===== config.mk =====
export PLATFORM = ihp-sg13g2
export DESIGN_NAME = uart_rx_ctrl_flat
export DESIGN_NICKNAME = d
export VERILOG_FILES = /design/src/rtl/uart_rx_ctrl_if.sv /design/src/rtl/uart_rx_ctrl.sv /design/src/flat_wrapper.sv
export SDC_FILE = /design/constraint.sdc
export NUM_CORES = 1
export LEC_CHECK = 0
export ABC_AREA = 1
export BUFFER_PORTS_ARGS = -buffer_cell sg13g2_buf_2
export CORE_MARGIN = 35
export CORE_UTILIZATION = 45
export CTS_BUF_LIST = sg13g2_buf_4 sg13g2_buf_8 sg13g2_buf_16
export DETAILED_ROUTE_END_ITERATION = 8
export GPL_TIMING_DRIVEN = 1
export HOLD_SLACK_MARGIN = 0.02
export PLACE_DENSITY = 0.63
export RECOVER_POWER = 25
export REMOVE_ABC_BUFFERS = 1
export SYNTH_ARGS = -nofsm -noshare
export SYNTH_HDL_FRONTEND = slang
export SYNTH_SLANG_ARGS = --single-unit

===== constraint.sdc =====
create_clock -name clk -period 4.9 [get_ports clk]
set_clock_uncertainty 0.2 [all_clocks]
set_input_delay 0.49 -clock clk [delete_from_list [all_inputs] [get_ports clk]]
set_output_delay 0.49 -clock clk [all_outputs]
set_load 0.01 [all_outputs]

===== src/rtl/uart_rx_ctrl_if.sv =====
// uart_rx_ctrl_if
//   Consumer-side handshake bundle of the UART receive controller.
//   master : the receiver (drives data/valid/done/err/overrun, reads ack)
//   slave  : the consumer (reads the frame outputs, drives ack)
//   Signals:
//     data    - last good frame, LSB received first
//     valid   - data holds an unconsumed frame
//     done    - one-cycle pulse, good frame captured
//     err     - one-cycle pulse, framing error (stop bit low)
//     overrun - sticky, a good frame landed while valid was still set
//     ack     - consumer has taken data; clears valid and overrun
interface uart_rx_ctrl_if #(
  parameter int DATA_W = 8
);
  logic [DATA_W-1:0] data;
  logic              valid;
  logic              done;
  logic              err;
  logic              overrun;
  logic              ack;

  modport master (
    output data, valid, done, err, overrun,
    input  ack
  );

  modport slave (
    input  data, valid, done, err, overrun,
    output ack
  );
endinterface


===== src/rtl/uart_rx_ctrl.sv =====
// uart_rx_ctrl
//   Frame controller for a UART receiver. A start-bit falling edge (fall)
//   arms a bit-period counter that samples the synchronized line (in) at
//   the middle of the start bit, every data bit (LSB first) and the stop
//   bit. Good frames are captured into data/valid with a done pulse; a low
//   stop bit produces an err pulse instead.
//   Ports:
//     clk    - single clock, rising edge
//     nReset - asynchronous, active-low reset
//     in     - synchronized serial line level, idle high
//     fall   - one-cycle falling-edge pulse of in
//     rate   - clock cycles per bit (frames start only when rate >= 2)
//     busy   - high whenever the controller is not idle
//     rx_if  - consumer handshake (data, valid, done, err, overrun, ack)
module uart_rx_ctrl #(
  parameter int DATA_W = 8,
  parameter int RATE_W = 16
) (
  input  logic              clk,
  input  logic              nReset,
  input  logic              in,
  input  logic              fall,
  input  logic [RATE_W-1:0] rate,
  output logic              busy,
  uart_rx_ctrl_if.master    rx_if
);

  localparam int                IDX_W    = (DATA_W > 1) ? $clog2(DATA_W) : 1;
  localparam logic [IDX_W-1:0]  LAST_IDX = IDX_W'(DATA_W - 1);

  typedef enum logic [1:0] {
    IDLE,
    START,
    DATA,
    STOP
  } state_e;

  state_e              state_q, state_d;
  logic [RATE_W-1:0]   cnt_q, cnt_d;
  logic [RATE_W-1:0]   rate_q, rate_d;
  logic [IDX_W-1:0]    idx_q, idx_d;
  logic [DATA_W-1:0]   shift_q, shift_d;
  logic [DATA_W-1:0]   data_q, data_d;
  logic                valid_q, valid_d;
  logic                done_q, done_d;
  logic                err_q, err_d;
  logic                overrun_q, overrun_d;
  logic                busy_q, busy_d;

  // Next-state and output logic. The rate is latched at the start edge so
  // a mid-frame change of the rate input cannot disturb the frame. The
  // first count is half a period so every sample lands mid-bit.
  always_comb begin
    state_d   = state_q;
    cnt_d     = cnt_q;
    rate_d    = rate_q;
    idx_d     = idx_q;
    shift_d   = shift_q;
    data_d    = data_q;
    valid_d   = valid_q;
    done_d    = 1'b0;
    err_d     = 1'b0;
    overrun_d = overrun_q;

    // Consumer acknowledge; a capture in the same cycle overrides below.
    if (rx_if.ack && valid_q) begin
      valid_d   = 1'b0;
      overrun_d = 1'b0;
    end

    unique case (state_q)
      IDLE: begin
        if (fall && (rate >= RATE_W'(2))) begin
          rate_d  = rate;
          cnt_d   = (rate >> 1) - RATE_W'(1);
          state_d = START;
        end
      end

      START: begin
        if (cnt_q != '0) begin
          cnt_d = cnt_q - RATE_W'(1);
        end else if (!in) begin
          state_d = DATA;
          cnt_d   = rate_q - RATE_W'(1);
          idx_d   = '0;
        end else begin
          // Line already back high at mid start bit: treat as a glitch.
          state_d = IDLE;
        end
      end

      DATA: begin
        if (cnt_q != '0) begin
          cnt_d = cnt_q - RATE_W'(1);
        end else begin
          shift_d[idx_q] = in;
          cnt_d          = rate_q - RATE_W'(1);
          if (idx_q == LAST_IDX) begin
            state_d = STOP;
          end else begin
            idx_d = idx_q + IDX_W'(1);
          end
        end
      end

      STOP: begin
        if (cnt_q != '0) begin
          cnt_d = cnt_q - RATE_W'(1);
        end else begin
          state_d = IDLE;
          if (in) begin
            data_d    = shift_q;
            done_d    = 1'b1;
            valid_d   = 1'b1;
            // Overrun only when the old frame was not taken this cycle.
            overrun_d = overrun_q | (valid_q & ~rx_if.ack);
          end else begin
            err_d = 1'b1;
          end
        end
      end

      default: state_d = IDLE;
    endcase

    busy_d = (state_d != IDLE);
  end

  // State and registered outputs; reset abandons any frame silently.
  always_ff @(posedge clk or negedge nReset) begin
    if (!nReset) begin
      state_q   <= IDLE;
      cnt_q     <= '0;
      rate_q    <= '0;
      idx_q     <= '0;
      shift_q   <= '0;
      data_q    <= '0;
      valid_q   <= 1'b0;
      done_q    <= 1'b0;
      err_q     <= 1'b0;
      overrun_q <= 1'b0;
      busy_q    <= 1'b0;
    end else begin
      state_q   <= state_d;
      cnt_q     <= cnt_d;
      rate_q    <= rate_d;
      idx_q     <= idx_d;
      shift_q   <= shift_d;
      data_q    <= data_d;
      valid_q   <= valid_d;
      done_q    <= done_d;
      err_q     <= err_d;
      overrun_q <= overrun_d;
      busy_q    <= busy_d;
    end
  end

  assign rx_if.data    = data_q;
  assign rx_if.valid   = valid_q;
  assign rx_if.done    = done_q;
  assign rx_if.err     = err_q;
  assign rx_if.overrun = overrun_q;
  assign busy          = busy_q;

endmodule


===== src/flat_wrapper.sv =====
// flat-port wrapper written by rule: the top's interface ports become plain ports
module uart_rx_ctrl_flat 
#(
  parameter int DATA_W = 8,
  parameter int RATE_W = 16
)
  (clk, nReset, in, fall, rate, busy, rx_if_data, rx_if_valid, rx_if_done, rx_if_err, rx_if_overrun, rx_if_ack);
  uart_rx_ctrl_if #(.DATA_W(DATA_W)) rx_if_i ();
  input  logic clk;
  input  logic nReset;
  input  logic in;
  input  logic fall;
  input  logic [RATE_W-1:0] rate;
  output logic busy;
  output wire logic [$bits(rx_if_i.data)-1:0] rx_if_data;
  output wire logic [$bits(rx_if_i.valid)-1:0] rx_if_valid;
  output wire logic [$bits(rx_if_i.done)-1:0] rx_if_done;
  output wire logic [$bits(rx_if_i.err)-1:0] rx_if_err;
  output wire logic [$bits(rx_if_i.overrun)-1:0] rx_if_overrun;
  input wire logic [$bits(rx_if_i.ack)-1:0] rx_if_ack;
  assign rx_if_data = rx_if_i.data;
  assign rx_if_valid = rx_if_i.valid;
  assign rx_if_done = rx_if_i.done;
  assign rx_if_err = rx_if_i.err;
  assign rx_if_overrun = rx_if_i.overrun;
  assign rx_if_i.ack = rx_if_ack;
  uart_rx_ctrl #(.DATA_W(DATA_W), .RATE_W(RATE_W)) u_core (.clk(clk), .nReset(nReset), .in(in), .fall(fall), .rate(rate), .busy(busy), .rx_if(rx_if_i));
endmodule

===== ihp-sg13g2_excerpts/config.mk =====
# Excerpt of ihp-sg13g2/config.mk
# The design's config.mk overrides what is set with ?=.
export DONT_USE_CELLS += \
sg13g2_lgcp_1 \
sg13g2_sighold \
sg13g2_slgcp_1 \
sg13g2_dfrbp_2
export IO_PLACER_V ?= Metal2
export IO_PLACER_H ?= Metal3
export MIN_ROUTING_LAYER    ?= Metal2
export MAX_ROUTING_LAYER    ?= Metal5

===== ihp-sg13g2_excerpts/tech.lef =====
# Excerpt of ihp-sg13g2/lef/sg13g2_tech.lef
LAYER Metal2
  TYPE ROUTING ;
  DIRECTION VERTICAL ;
  PITCH 0.48 ;
  WIDTH 0.20 ;
END Metal2
LAYER Metal3
  TYPE ROUTING ;
  DIRECTION HORIZONTAL ;
  PITCH 0.42 ;
  WIDTH 0.20 ;
END Metal3
LAYER Metal4
  TYPE ROUTING ;
  DIRECTION VERTICAL ;
  PITCH 0.48 ;
  WIDTH 0.20 ;
END Metal4
LAYER Metal5
  TYPE ROUTING ;
  DIRECTION HORIZONTAL ;
  PITCH 0.42 ;
  WIDTH 0.20 ;
END Metal5
# Excerpt of ihp-sg13g2/lef/sg13g2_stdcell.lef
SITE CoreSite
  CLASS CORE ;
  SIZE 0.48 BY 3.78 ;
END CoreSite

===== ihp-sg13g2_excerpts/setRC.tcl =====
# Excerpt of ihp-sg13g2/setRC.tcl
# kohm/um and pF/um, for estimates until the routed wires are extracted.
set_layer_rc -layer Metal2 -resistance 2.53519E-03 -capacitance 1.69121E-04
set_layer_rc -layer Metal3 -resistance 1.54329E-03 -capacitance 1.82832E-04
set_layer_rc -layer Metal4 -resistance 6.31424E-04 -capacitance 1.66454E-04
set_layer_rc -layer Metal5 -resistance 6.84051E-04 -capacitance 8.57431E-05
set_wire_rc -signal -resistance 2.07259E-03 -capacitance 1.73072E-04
set_wire_rc -clock -resistance 2.48603E-03 -capacitance 1.44812E-04

===== ihp-sg13g2_excerpts/cells.lib =====
/* Excerpt of the cell library that the flow read, with its values unchanged. Cells: for some kinds
   of gate, the type with the most instances after synthesis of the first run. It also covers part
   of the worst setup path after synthesis of the first run. Some of that path's arcs have their
   delay table, with only the index points near the path's slews and loads. The other tables are
   samples, cut to their first index points. Other cells, attributes and tables are omitted. */
/* ihp-sg13g2/lib/sg13g2_stdcell_typ_1p20V_25C.lib */
library (sg13g2_stdcell_typ_1p20V_25C) {
  delay_model : table_lookup;
  capacitive_load_unit (1,pf);
  leakage_power_unit : "1pW";
  time_unit : "1ns";
  voltage_unit : "1V";
  nom_temperature : 25;
  nom_voltage : 1.2;
  operating_conditions (sg13g2_stdcell_typ_1p20V_25C) {
    process : 1;
    temperature : 25;
    voltage : 1.2;
  }
  lu_table_template (TIMING_DELAY_7x7ds1) {
    variable_1 : input_net_transition;
    variable_2 : total_output_net_capacitance;
  }
  power_lut_template (passive_POWER_7x1ds1) {
    variable_1 : input_transition_time;
  }
  cell (sg13g2_buf_8) {
    area : 23.5872;
    pin (X) {
      direction : "output";
      function : "A";
      timing () {
        related_pin : "A";
        timing_sense : positive_unate;
        timing_type : combinational;
        cell_rise (TIMING_DELAY_7x7ds1) {
          index_1 ("0.0186, 0.0966");
          index_2 ("0.001, 0.1872");
          values ( \
            "0.0558704, 0.128711", \
            "0.0936785, 0.167695" \
          );
        }
      }
    }
    pin (A) {
      direction : "input";
      capacitance : 0.00856578;
      rise_capacitance : 0.00870885;
      fall_capacitance : 0.00842272;
    }
  }
  cell (sg13g2_dfrbpq_1) {
    area : 48.9888;
    cell_leakage_power : 510.516;
    pin (Q) {
      direction : "output";
      function : "IQ";
    }
    pin (CLK) {
      direction : "input";
      capacitance : 0.00276968;
      rise_capacitance : 0.00296935;
      fall_capacitance : 0.00253673;
      internal_power () {
        rise_power (passive_POWER_7x1ds1) {
          index_1 ("0.0186, 0.0966");
          values ( \
            "0.0110468, 0.0106605" \
          );
        }
      }
    }
    pin (D) {
      direction : "input";
      capacitance : 0.00141962;
      rise_capacitance : 0.00140953;
      fall_capacitance : 0.00142972;
    }
    pin (RESET_B) {
      direction : "input";
      capacitance : 0.00508666;
      rise_capacitance : 0.00509659;
      fall_capacitance : 0.00507838;
    }
    ff (IQ,IQN) {
      clear : "RESET_B'";
      clocked_on : "CLK";
      next_state : "D";
    }
  }
  cell (sg13g2_inv_1) {
    area : 5.4432;
    cell_leakage_power : 63.0032;
    pin (Y) {
      direction : "output";
      function : "!(A)";
    }
    pin (A) {
      direction : "input";
      capacitance : 0.00286745;
      rise_capacitance : 0.0029192;
      fall_capacitance : 0.00281571;
    }
  }
  cell (sg13g2_nand2_1) {
    area : 7.2576;
    cell_leakage_power : 81.2456;
    pin (Y) {
      direction : "output";
      function : "!(A*B)";
      timing () {
        related_pin : "A";
        timing_sense : negative_unate;
        timing_type : combinational;
        cell_fall (TIMING_DELAY_7x7ds1) {
          index_1 ("0.0186, 0.0966");
          index_2 ("0.001, 0.0234");
          values ( \
            "0.0301493, 0.124142", \
            "0.0529312, 0.165599" \
          );
        }
      }
    }
    pin (A) {
      direction : "input";
      capacitance : 0.00288593;
      rise_capacitance : 0.00292764;
      fall_capacitance : 0.00284422;
    }
    pin (B) {
      direction : "input";
      capacitance : 0.00297812;
      rise_capacitance : 0.00309603;
      fall_capacitance : 0.0028602;
    }
  }
  cell (sg13g2_nand2b_1) {
    area : 9.072;
    pin (Y) {
      direction : "output";
      function : "!(!A_N*B)";
      timing () {
        related_pin : "B";
        timing_sense : negative_unate;
        timing_type : combinational;
        cell_fall (TIMING_DELAY_7x7ds1) {
          index_1 ("0.0186, 0.0966, 0.174");
          index_2 ("0.001, 0.0234, 0.039");
          values ( \
            "0.0378554, 0.132506, 0.196462", \
            "0.0611691, 0.167966, 0.232847", \
            "0.0754259, 0.198831, 0.266945" \
          );
        }
      }
    }
    pin (A_N) {
      direction : "input";
      capacitance : 0.00224218;
      rise_capacitance : 0.0022721;
      fall_capacitance : 0.00221226;
    }
    pin (B) {
      direction : "input";
      capacitance : 0.00302537;
      rise_capacitance : 0.00314371;
      fall_capacitance : 0.00290704;
    }
  }
  cell (sg13g2_nor2_1) {
    area : 7.2576;
    pin (Y) {
      direction : "output";
      function : "!(A+B)";
      timing () {
        related_pin : "B";
        timing_sense : negative_unate;
        timing_type : combinational;
        cell_rise (TIMING_DELAY_7x7ds1) {
          index_1 ("0.0186, 0.0966, 0.174, 0.3294");
          index_2 ("0.001, 0.0234, 0.039");
          values ( \
            "0.0354437, 0.167884, 0.257977", \
            "0.0583183, 0.203188, 0.293381", \
            "0.0706742, 0.236449, 0.327929", \
            "0.0875366, 0.294866, 0.395804" \
          );
        }
      }
    }
    pin (A) {
      direction : "input";
      capacitance : 0.00304068;
      rise_capacitance : 0.00301218;
      fall_capacitance : 0.00306918;
    }
    pin (B) {
      direction : "input";
      capacitance : 0.00291906;
      rise_capacitance : 0.00299277;
      fall_capacitance : 0.00284534;
    }
  }
  cell (sg13g2_o21ai_1) {
    area : 9.072;
    cell_leakage_power : 126.64;
    pin (Y) {
      direction : "output";
      function : "!((A1+A2)*B1)";
    }
    pin (A1) {
      direction : "input";
      capacitance : 0.00337155;
      rise_capacitance : 0.00346418;
      fall_capacitance : 0.00327892;
    }
    pin (A2) {
      direction : "input";
      capacitance : 0.0033406;
      rise_capacitance : 0.00352754;
      fall_capacitance : 0.00315366;
    }
    pin (B1) {
      direction : "input";
      capacitance : 0.00320963;
      rise_capacitance : 0.00329962;
      fall_capacitance : 0.00311964;
    }
  }
}

Use of the excerpt's cells after synthesis of the first run
{ "synth_cells_by_type": {"columns": ["cell", "count", "total_area_um2"], "rows": [
  ["nand2_1", 133, 965.3],
  ["inv_1", 59, 321.1],
  ["dfrbpq_1", 58, 2841.4],
  ["o21ai_1", 52, 471.7],
  ["nor2_1", 43, 312.1],
  ["nand2b_1", 10, 90.7],
  ["buf_8", 1, 23.6],
  ["other types (18)", 106, 1157.4],
  ["total", 462, 6183.3]
]} }

Cell delays on the worst setup path before layout of the first run
Ideal clock, no wire load.
{ "synth_launch": {"path_kind": "input-to-reg", "input_arrival_ns": 0.4900} }
{ "synth_arcs": {"columns": ["cell", "arc", "edge_in_out", "input_transition_ns", "load_pF", "cell_delay_ns", "t_out_ns"], "rows": [
  ["nor2_1", "A->Y", "fall->rise", 0.0000, 0.0061, 0.0655, 0.5555],
  ["nand2b_1", "B->Y", "rise->fall", 0.0661, 0.0087, 0.0871, 0.6426],
  ["nor2_1", "B->Y", "fall->rise", 0.0676, 0.0058, 0.0802, 0.7228],
  ["nand2_1", "A->Y", "rise->fall", 0.0748, 0.0109, 0.0941, 0.8169],
  ["nor2_1", "B->Y", "fall->rise", 0.0808, 0.0080, 0.0984, 0.9153],
  ["nand2_1", "A->Y", "rise->fall", 0.0936, 0.0080, 0.0870, 1.0023],
  ["nor2_2", "B->Y", "fall->rise", 0.0689, 0.0123, 0.0831, 1.0854],
  ["nand3_1", "A->Y", "rise->fall", 0.0755, 0.0135, 0.1434, 1.2288],
  ["nor2_2", "B->Y", "fall->rise", 0.1386, 0.0110, 0.0981, 1.3269],
  ["nand3_1", "A->Y", "rise->fall", 0.0824, 0.0140, 0.1491, 1.4760],
  ["nor2_1", "B->Y", "fall->rise", 0.1427, 0.0059, 0.0998, 1.5758],
  ["nand2_1", "A->Y", "rise->fall", 0.0872, 0.0028, 0.0593, 1.6350],
  ["nand2_1", "A->Y", "fall->rise", 0.0418, 0.0117, 0.0626, 1.6977],
  ["nand2_1", "A->Y", "rise->fall", 0.0606, 0.0055, 0.0634, 1.7611],
  ["nand2b_2", "B->Y", "fall->rise", 0.0571, 0.0263, 0.0725, 1.8336],
  ["buf_8", "A->X", "rise->rise", 0.0713, 0.0320, 0.0937, 1.9273],
  ["nand2_1", "A->Y", "rise->fall", 0.0316, 0.0029, 0.0420, 1.9693],
  ["nand2_1", "B->Y", "fall->rise", 0.0360, 0.0014, 0.0335, 2.0028]
]} }
{ "synth_path_end": {"arrival_ns": 2.0028, "required_ns": 4.5834, "setup_slack_ns": 2.5806} }

==> metrics.md, run 1 <==
| Metric | Value |
|---|---|
| Maximum clock insertion buffer count | `2` |
| Slew @ Worst Pin | `roughly 360 ps` |
| Period minus WS final | `2704 ps` |
| Worst slack at placement | `1977 ps` |
| Antenna Violating Nets Remaining | `0` |
| Switching share of total power | `between 20% and 30%` |
| Max Cap Viol | `0` |
| Via density | `around 5.6` |
| Grt ovf | `0` |
| Vias in the first global route | `roughly 3,100` |
| Crit path required time | `between 5000 and 6000 ps` |
| Pwr dens | `between 200 and 300 nW/um^2` |
| Seq pwr share | `between 40% and 50%` |
| Synthesized flop and latch total | `58` |
| Tap Cells | `0` |
| Post-CTS Setup Bufs | `0` |
| Die W | `~190 um` |
| Outcome | `complete, but fails checks` |
| Std-Cell Rows | `30` |
| RSZ-0062 raised after global routing | `false` |
| Filler cell count | `~760` |
| Worst setup path class | `register to register` |
| Fmax | `369.8 MHz` |
| Most common cell after layout, fill and taps aside | `nand2_1` |
| Combinational power share | `about a fifth` |
| Ratio of cells with drive above 1 in the final layout | `between 10% and 20%` |
| Failing checks | `max-fanout violations` |
| Kind of start point of the critical path | `register` |
| First-pass GRT wire length | `approximately 18,000 um` |
| P_sw | `approximately 0.5 mW` |
| CTS clock-pin slew for the worst setup and hold paths | `~30 ps` |
| Nets | `~560` |
| Final setup fails | `0` |
| Post-detail-place hpwl | `around 8600 um` |
| Area Growth Syn to Fin | `20.36%` |
| Htree depth | `4` |
| Most frequent cells in the layout | `nand2_1 (133), inv_1 (65), dfrbpq_1 (58), o21ai_1 (52), nor2_1 (43)` |
| Rel. slew slack | `~86%` |
| Hold Crit Class | `primary input to register` |
| Clock Latency Late Sink | `460 ps` |
| Core Footprint | `13,280 um^2` |
| CTS tree | `done` |
| Clk pwr share | `between 30% and 40%` |
| Syn Inst Count | `462` |
| CP endpoint kind | `register` |
| Antenna fix cells | `0` |
| Leakage | `a little over 400 nW` |
| Initial core utilization | `a little under half` |
| Initial antenna violation count | `0` |
| Setup TNS Final | `0 ps` |
| Die Y | `187.2 um` |
| Input/output buffers | `33` |
| WL final | `roughly 11,000 um` |
| Io pins | `34` |
| Initial detailed-routing violation count | `between 70 and 80` |
| RD Place Congestion | `0.4998` |
| Worst IR Drop VDD | `approximately 6 mV` |
| Critical path peak fanout | `8` |
| Synth Area per Inst | `approximately 13 um^2` |
| Yosys Warn Count | `1` |
| Largest net degree at the start of global routing | `17` |
| CTS resizes | `0` |
| Max-fanout violation count | `1` |
| Slew Viols, Final | `0` |
| TritonRoute pass-1 iters | `4` |
| CTS buffer count | `17` |
| Gr usage total | `4.419%` |
| Worst EP arrival | `approximately 2800 ps` |
| WL/cell | `roughly 21 um` |
| Root buffer cell | `buf_4` |
| Cell Int Power | `1.490 mW` |
| Fin crit share | `between 50 and 60%` |
| Die area | `approximately 35,000 um^2` |
| Synth unique cells | `25` |
| DRC | `0` |
| Total number of vias | `approximately 3,000` |
| Sequential area share after synthesis | `45.95%` |
| CTS Sinks | `58` |
| Total power | `about 2 mW` |
| Netlist Area Pre-Place | `a little over 6000 um^2` |
| Setup WS post-layout | `about 2200 ps` |
| Fin. Hold Viols | `0` |
-- flip-flops by register name, indices dropped and copies added (netlist names) --
signal	cells
u_core.busy	1
u_core.cnt_q	16
u_core.idx_q	3
u_core.rate_q	16
u_core.rx_if.data	8
u_core.rx_if.done	1
u_core.rx_if.err	1
u_core.rx_if.overrun	1
u_core.rx_if.valid	1
u_core.shift_q	8
u_core.state_q	2
-- per-stage QoR --
step	utilization [%]	area, um^2	hold slack, ps	instances
after global routing	56.04	7443	31.47	540
final	56.04	7443	38.12	540
after global placement	49.00	6508	70.09	507
after detailed placement	49.00	6508	74.78	507
after floorplan	-	6042	61.54	451
after CTS	56.05	7444	21.93	540
-- worst max-delay path, cell delays in order (launching register included) --
cell and delay [ps]:
dfrbpq_1 220, nor2_2 100, nand4_1 240, nor3_2 200, nand4_1 300, nor3_2 200
nand3_1 180, nor2b_2 110, nand2_2 90, nor2_2 120, nand2b_2 130, buf_1 160
buf_1 200, nand2_1 80, nand2_1 40
-- logic make-up (layout without fill, tap and decap cells) --
logic type             count (synthesis)  in the layout  share of synthesized area, %
AND/OR/NAND/NOR                      235            235                         30.34
XOR/XNOR                              17             17                         3.991
AO/OA/AOI/OAI                         82             82                         12.23
flip-flops                            58             58                         45.95
buffers and inverters                 70            148                         7.483
-- area by class of cell --
| class | count | area (um^2) | area share (%) |
|---|---|---|---|
| inverter | 59 | 321.1 | 4.315 |
| sequential | 58 | 2841 | 38.18 |
| timing repair buffer | 66 | 627.8 | 8.435 |
| clock inverter | 6 | 32.66 | 0.4388 |
| multi-input combinational | 334 | 2879 | 38.69 |
| clock buffer | 17 | 740.3 | 9.946 |
-- final timing paths --
path	from	to	slack [ps]	cells after the start
max	u_core.cnt_q[0]	u_core.cnt_q[6]	2200	14
min	rate[6]	u_core.rate_q[6]	40	3
max reg2reg	u_core.cnt_q[0]	u_core.cnt_q[6]	2200	14
min reg2reg	u_core.shift_q[4]	u_core.shift_q[4]	80	2
max in group asynchronous	nReset	u_core.shift_q[3]	3720	4
min in group asynchronous	nReset	u_core.rate_q[14]	260	2
-- power groups by stage --
stage | sequential (mW) | combinational (mW) | clock, mW
3_5_place_dp | 0.891 | 0.417 | 0
6_report | 0.885 | 0.424 | 0.681
3_3_place_gp | 0.888 | 0.410 | 0
4_1_cts | 0.886 | 0.424 | 0.692
2_1_floorplan | 0.877 | 0.312 | 0
5_1_grt | 0.898 | 0.488 | 0.716
-- layer usage --
| layer | up-vias | track usage [%] | wire [um] |
|---|---|---|---|
| Metal2 | 1349 | 10.18 | 5676 |
| Metal3 | 22 | 7.730 | 5365 |
| Metal5 | - | 0 | 0 |
| Metal1 | 1666 | - | - |
| Metal4 | 0 | 0 | 96 |
-- synth_stat cells --
cell type / count / share of area [%]
nand2_2: 3 / 0.53
buf_2: 1 / 0.15
o21ai_1: 52 / 7.6
buf_8: 1 / 0.38
nor2b_1: 4 / 0.59
nand3_1: 18 / 2.6
nand2b_2: 1 / 0.23
nand2_1: 133 / 16
inv_1: 59 / 5.2
buf_4: 6 / 1.4
buf_1: 3 / 0.35
xor2_1: 3 / 0.70
and2_1: 2 / 0.29
nor3_1: 3 / 0.44
xnor2_1: 14 / 3.3
nor2_1: 43 / 5.0
dfrbpq_1: 58 / 46
nor2b_2: 2 / 0.41
nor2_2: 6 / 1.1
a21oi_2: 1 / 0.23
nand2b_1: 10 / 1.5
nand4_1: 7 / 1.2
nor3_2: 3 / 0.79
a21oi_1: 25 / 3.7
a22oi_1: 4 / 0.70
-- what timing repair did --
action,CTS,global route
endpoints found under the hold margin,10,0
hold buffers,10,0
endpoints found under the setup margin,0,0
No activity file was read; power rests on OpenSTA's default activity.
==> inputs of run 2 (changes only) <==
--- a/config.mk
+++ b/config.mk
@@ -13,7 +13,7 @@
 export DETAILED_ROUTE_END_ITERATION = 8
 export GPL_TIMING_DRIVEN = 1
 export HOLD_SLACK_MARGIN = 0.02
-export PLACE_DENSITY = 0.63
+export PLACE_DENSITY = 0.66
 export RECOVER_POWER = 25
 export REMOVE_ABC_BUFFERS = 1
 export SYNTH_ARGS = -nofsm -noshare
==> constraint.sdc (replaced) <==
create_clock -name clk -period 2.4 [get_ports clk]
set_clock_uncertainty 0.2 [all_clocks]
set_input_delay 0.24 -clock clk [delete_from_list [all_inputs] [get_ports clk]]
set_output_delay 0.24 -clock clk [all_outputs]
set_load 0.01 [all_outputs]
==> metrics.md, run 2 (synthesis gave the netlist of run 1 again) <==
| Metric | Value |
|---|---|
| Outcome | `complete, but fails checks` |
| Failing checks | `max-fanout violations` |
| Total number of vias | `3,163 (+4.1%)` |
| Final setup fails | `0 (unchanged)` |
| Post-detail-place hpwl | `9191 um (+6.8%)` |
| WL/cell | `20.75 um (+0.62%)` |
| Vias in the first global route | `3,132 (+0.26%)` |
| Core Footprint | `13,280 um^2 (unchanged)` |
| TritonRoute pass-1 iters | `4 (unchanged)` |
| Die Y | `187.2 um (unchanged)` |
| Max-fanout violation count | `1 (unchanged)` |
| Max Cap Viol | `0 (unchanged)` |
| Fin. Hold Viols | `0 (unchanged)` |
| Fin util | `58.74% (+2.7 points)` |
| Fin Hold WS | `84.74 ps (+46.62 ps)` |
| Worst r2r src | `u_core.cnt_q[0]` |
| Slew @ Worst Pin | `384.9 ps (+26.34 ps)` |
| Gr usage total | `4.640% (+0.22 points)` |
| Hold Crit Class | `register to register` |
| Nets | `589 (+5.7%)` |
| Input/output buffers | `33 (unchanged)` |
| CTS Sinks | `58 (unchanged)` |
| R2r setup slk | `270 ps (-1930 ps)` |
| Tap Cells | `0 (unchanged)` |
| Most frequent cells in the layout | `nand2_1 (132), inv_1 (65), dfrbpq_1 (58), o21ai_1 (52), nor2_1 (42)` |
| Fin crit share | `91.10%` |
| Fmax | `around 460 MHz` |
| Length of routed wiring on Metal2 | `6103 um (+7.5%)` |
| Leakage | `401.8 nW (-1.6%)` |
| Maximum clock insertion buffer count | `2 (unchanged)` |
| Crit path from | `rate[1]` |
| Worst IR Drop VDD | `6.302 mV (+4.0%)` |
| Worst R2R End | `u_core.cnt_q[3]` |
| Kind of start point of the critical path | `primary input` |
| CP endpoint kind | `register` |
| WL final | `11,870 um (+6.6%)` |
| Clock Latency Late Sink | `450 ps (about the same)` |
| Root buffer cell | `buf_4` |
| Ratio of cells with drive above 1 in the final layout | `12.59% (+0.55 points)` |
| Crit path required time | `2520 ps (-2520 ps)` |
| CTS buffer count | `17 (unchanged)` |
| Antenna Violating Nets Remaining | `0 (unchanged)` |
| Io pins | `34 (unchanged)` |
| Rel. slew slack | `84.65% (-1.1 points)` |
| Wire length on Metal4 | `203 um (+110%)` |
| Antenna fix cells | `0 (unchanged)` |
| Critical path peak fanout | `8 (unchanged)` |
| Initial core utilization | `46.56% (unchanged)` |
| Most common cell after layout, fill and taps aside | `nand2_1` |
| Die area | `35,050 um^2 (unchanged)` |
| Period minus WS final | `roughly 2200 ps` |
| Std-Cell Rows | `30 (unchanged)` |
| CTS clock-pin slew for the worst setup and hold paths | `30 ps (about the same)` |
| CP Capture Point | `u_core.rate_q[6]` |
| Htree depth | `4 (unchanged)` |
| RSZ-0062 raised after global routing | `false` |
| Initial detailed-routing violation count | `114 (+46%)` |
| Via density | `5.530 (-1.7%)` |
| Die W | `187.2 um (unchanged)` |
| First-pass GRT wire length | `19,140 um (+5.7%)` |
| DRC | `0 (unchanged)` |
| Worst setup path class | `primary input to register` |
| RD Place Congestion | `0.4889 (-2.2%)` |
| Slew Viols, Final | `0 (unchanged)` |
| Grt ovf | `0 (unchanged)` |
| Initial antenna violation count | `0 (unchanged)` |
| Metal3 WL | `5564 um (+3.7%)` |
| Pwr dens | `526.2 nW/um^2 (+97%)` |
| Worst EP arrival | `2310 ps (-530 ps)` |
| Reg2reg path depth | `14 (unchanged)` |
| CTS tree | `done` |
| Largest net degree at the start of global routing | `17 (unchanged)` |
| Area Growth Syn to Fin | `26.17%` |
| Setup TNS Final | `0 ps (unchanged)` |
| Biggest regs | `u_core.cnt_q: 16 flops, u_core.rate_q: 16 flops` |
run 2: report_power, final:
part           switching (mW)  internal, mW  total [mW]
clock                   0.368          1.02        1.39
combinational           0.536         0.366       0.902
sequential              0.138          1.67        1.81
total                    1.04          3.06        4.11
run 2: through the flow:
stage	power, mW	area [um^2]	std cells	setup slack, ps
5_1_grt	4.322	7802	572	6.293
3_3_place_gp	2.665	6637	521	131.2
6_report	4.105	7802	572	213.6
2_1_floorplan	2.426	6042	451	123.3
4_1_cts	4.121	7737	564	89.43
3_5_place_dp	2.694	6637	521	34.38
run 2: worst min path at each step:
stage | from | end | slack, ps | depth (start not counted)
floorplan | u_core.shift_q[0] | u_core.shift_q[0] | 60 | 2
global placement | u_core.shift_q[4] | u_core.shift_q[4] | 70 | 2
detailed placement | u_core.shift_q[4] | u_core.shift_q[4] | 80 | 2
CTS | rx_if_ack | u_core.rx_if.valid | 70 | 3
global route | rx_if_ack | u_core.rx_if.valid | 70 | 3
finish | u_core.shift_q[4] | u_core.shift_q[4] | 80 | 2
run 2: per-layer routing:
layer	track usage [%]	vias to the layer above	part of all wire, %
Metal4	0	0	1.7
Metal1	-	1730	-
Metal2	11.08	1393	51
Metal3	7.807	40	47
Metal5	0	-	0
run 2: worst max-delay path: stages:
cell	delay, ps
dlygate4sd3_1	360
buf_2	90
nor2_1	80
nand2b_1	110
nor2_2	90
nand2_2	80
nor2_1	100
nand2_1	100
nor2_2	100
nand3_1	150
nor2_2	100
nand3_1	100
nor2_1	100
nand2_1	60
nand2_1	70
nor2_1	100
buf_1	160
o21ai_1	110
run 2: area by class of cell:
class / instances / area [um^2]
Clock buffer: 17 / 740.3
Multi-Input combinational cell: 334 / 2887
Timing Repair Buffer: 98 / 979.8
Clock inverter: 6 / 32.66
Inverter: 59 / 321.1
Fill cell: 696 / 5479
Sequential cell: 58 / 2841
run 2: what timing repair did:
| item | CTS | global route |
|---|---|---|
| resized for setup | 0 | 3 |
| setup buffers | 0 | 8 |
| hold buffers | 20 | 0 |
| hold endpoints to repair | 63 | 0 |
| endpoints found under the setup margin | 0 | 34 |
==> inputs of run 3 (changes only) <==
--- a/config.mk
+++ b/config.mk
@@ -14,7 +14,7 @@
 export GPL_TIMING_DRIVEN = 1
 export HOLD_SLACK_MARGIN = 0.02
 export PLACE_DENSITY = 0.66
-export RECOVER_POWER = 25
+export RECOVER_POWER = 100
 export REMOVE_ABC_BUFFERS = 1
 export SYNTH_ARGS = -nofsm -noshare
 export SYNTH_HDL_FRONTEND = slang
==> metrics.md, run 3 (synthesis gave the netlist of run 1 again) <==
| Metric | Value |
|---|---|
| Outcome | `complete, but fails checks` |
| Failing checks | `max-fanout violations` |
| Cell Int Power | `3.058 mW (-0.15%)` |
| Slew Viols, Final | `0 (unchanged)` |
| Combinational power share | `21.9% (about the same)` |
| Fin. Hold Viols | `0 (unchanged)` |
| Vias in the first global route | `3,132 (unchanged)` |
| Area Growth Syn to Fin | `25.56%` |
| FF/Latch Area | `2841 um^2 (unchanged)` |
| Core Footprint | `13,280 um^2 (unchanged)` |
| Initial detailed-routing violation count | `117 (+2.6%)` |
| Switching share of total power | `25.40% (about the same)` |
| Crit path required time | `2520 ps (about the same)` |
| Initial antenna violation count | `0 (unchanged)` |
| Std-Cell Rows | `30 (unchanged)` |
| Post-detail-place hpwl | `9191 um (unchanged)` |
| Largest net degree at the start of global routing | `17 (unchanged)` |
| Ratio of cells with drive above 1 in the final layout | `9.790% (-2.8 points)` |
| Clk pwr share | `34.0% (about the same)` |
| Most used cell, CP | `nor2_1` |
| Clock Latency Late Sink | `450 ps (about the same)` |
| Total number of vias | `3,164 (+0.032%)` |
| Worst slack at placement | `34.38 ps (unchanged)` |
| Htree depth | `4 (unchanged)` |
| Root buffer cell | `buf_4` |
| Seq pwr share | `44.1% (about the same)` |
| Worst setup path class | `primary input to register` |
| WL/cell | `20.70 um (-0.28%)` |
| CP endpoint kind | `register` |
| Nets | `589 (unchanged)` |
| Via density | `5.531 (about the same)` |
| CTS buffer count | `17 (unchanged)` |
| TritonRoute pass-1 iters | `4 (unchanged)` |
| CTS Sinks | `58 (unchanged)` |
| WL final | `11,840 um (-0.28%)` |
| RD Place Congestion | `0.4889 (unchanged)` |
| Crit path cell chain | `dlygate4sd3_1, buf_2, nor2_1, nand2b_1, nor2_2, nand2_2, nor2_1, nand2_1, nor2_2, nand3_1, nor2_2, nand3_1, nor2_1, nand2_1, nand2_1, nor2_1, buf_1, o21ai_1` |
| Die area | `35,050 um^2 (unchanged)` |
| Setup TNS Final | `0 ps (unchanged)` |
| Period minus WS final | `2188 ps (+2.063 ps)` |
| Placed Cells | `521 (unchanged)` |
| Max Cap Viol | `0 (unchanged)` |
| Io pins | `34 (unchanged)` |
| CTS tree | `done` |
| Leakage | `402.1 nW (about the same)` |
| DRC | `0 (unchanged)` |
| Pwr dens | `528.1 nW/um^2 (+0.35%)` |
| Slew @ Worst Pin | `387.3 ps (+2.384 ps)` |
| Setup WS post-layout | `211.5 ps (-2.063 ps)` |
| Biggest regs | `u_core.cnt_q: 16 flops, u_core.rate_q: 16 flops` |
| Tap Cells | `0 (unchanged)` |
| CTS clock-pin slew for the worst setup and hold paths | `30 ps (about the same)` |
| Maximum clock insertion buffer count | `2 (unchanged)` |
| Post-Layout Cell Count | `572 (unchanged)` |
| Rel. slew slack | `84.55% (-0.095 points)` |
| Fin util | `58.46% (-0.29 points)` |
| Hold Crit Class | `register to register` |
| Antenna fix cells | `0 (unchanged)` |
| Grt ovf | `0 (unchanged)` |
| Input/output buffers | `33 (unchanged)` |
| Gr usage total | `4.640% (unchanged)` |
| Fin crit share | `91.19% (about the same)` |
| Kind of start point of the critical path | `primary input` |
| Critical path peak fanout | `8 (unchanged)` |
| Most common cell after layout, fill and taps aside | `nand2_1` |
| Max-fanout violation count | `1 (unchanged)` |
| First-pass GRT wire length | `19,140 um (unchanged)` |
| Die Y | `187.2 um (unchanged)` |
| Initial core utilization | `46.56% (unchanged)` |
| CP peak stage delay | `360 ps (about the same)` |
| Final setup fails | `0 (unchanged)` |
| Fmax | `456.9 MHz (about the same)` |
| Filler cell count | `704 (+1.1%)` |
| Worst IR Drop VDD | `6.947 mV (+10%)` |
| P_sw | `1.041 mW (-0.10%)` |
| Worst EP arrival | `2310 ps (about the same)` |
| Most frequent cells in the layout | `nand2_1 (132), inv_1 (65), dfrbpq_1 (58), buf_1 (54), o21ai_1 (52)` |
| RSZ-0062 raised after global routing | `false` |
| Total power | `4.100 mW (-0.14%)` |
| Antenna Violating Nets Remaining | `0 (unchanged)` |
| Worst path slowest cell | `dlygate4sd3_1` |
| Die W | `187.2 um (unchanged)` |
| Area of the multi-input gates | `2872 um^2 (-0.50%)` |
-- run 3: changes by cell type in the layout (fill, tap and decap cells not counted) --
cell     change
nor2_2       -1
nor2_1       +1
nor2b_1      +1
nor3_2       -1
nor2b_2      -1
buf_2       -13
nor3_1       +1
buf_1       +13
-- run 3: layer usage --
layer	up-vias	global-route usage, %	routed length, um	share of wire, %
Metal5	-	0	0	0
Metal3	49	7.807	5547	47
Metal1	1729	-	-	-
Metal4	0	0	234	2.0
Metal2	1386	11.08	6057	51
-- run 3: repair_timing --
action	4_1_cts	5_1_grt
hold endpoints to repair	63	0
hold buffers	20	0
setup endpoints to repair	0	34
setup buffers	0	8
resized for setup	0	3
-- run 3: metrics by stage --
stage	hold slack, ps	instance area, um^2
2_1_floorplan	61.54	6042
3_3_place_gp	71.66	6637
3_5_place_dp	76.55	6637
4_1_cts	72.01	7737
5_1_grt	71.13	7764
6_report	84.74	7764
-- run 3: layout make-up --
class / instances / share of cell area [%]
Clock inverter: 6 / 0.4207
Inverter: 59 / 4.136
Sequential cell: 58 / 36.60
Multi-Input combinational cell: 334 / 36.99
Clock buffer: 17 / 9.535
Timing Repair Buffer: 98 / 12.32
-- run 3: worst max-delay path, delay by kind of cell --
kind                   cells  cell delay (ps)
and+or+nand+nor           14             1340
buffers and inverters      3              610
AOI/OAI and AO/OA          1              110
-- run 3: power by group through the flow --
| stage | clock (mW) | combinational [mW] | sequential [mW] |
|---|---|---|---|
| 6_report | 1.39 | 0.898 | 1.81 |
| 5_1_grt | 1.46 | 1.02 | 1.84 |
| 4_1_cts | 1.41 | 0.896 | 1.81 |
| 3_5_place_dp | 0 | 0.872 | 1.82 |
| 3_3_place_gp | 0 | 0.849 | 1.82 |
| 2_1_floorplan | 0 | 0.636 | 1.79 |
-- run 3: final timing paths --
check,from,end,slack [ps],depth (start not counted)
max,rate[1],u_core.rate_q[6],210,18
min,u_core.shift_q[4],u_core.shift_q[4],80,2
max reg2reg,u_core.cnt_q[0],u_core.cnt_q[10],270,13
min reg2reg,u_core.shift_q[4],u_core.shift_q[4],80,2
max in group asynchronous,nReset,u_core.rx_if.done,1090,5
min in group asynchronous,nReset,u_core.cnt_q[13],250,2
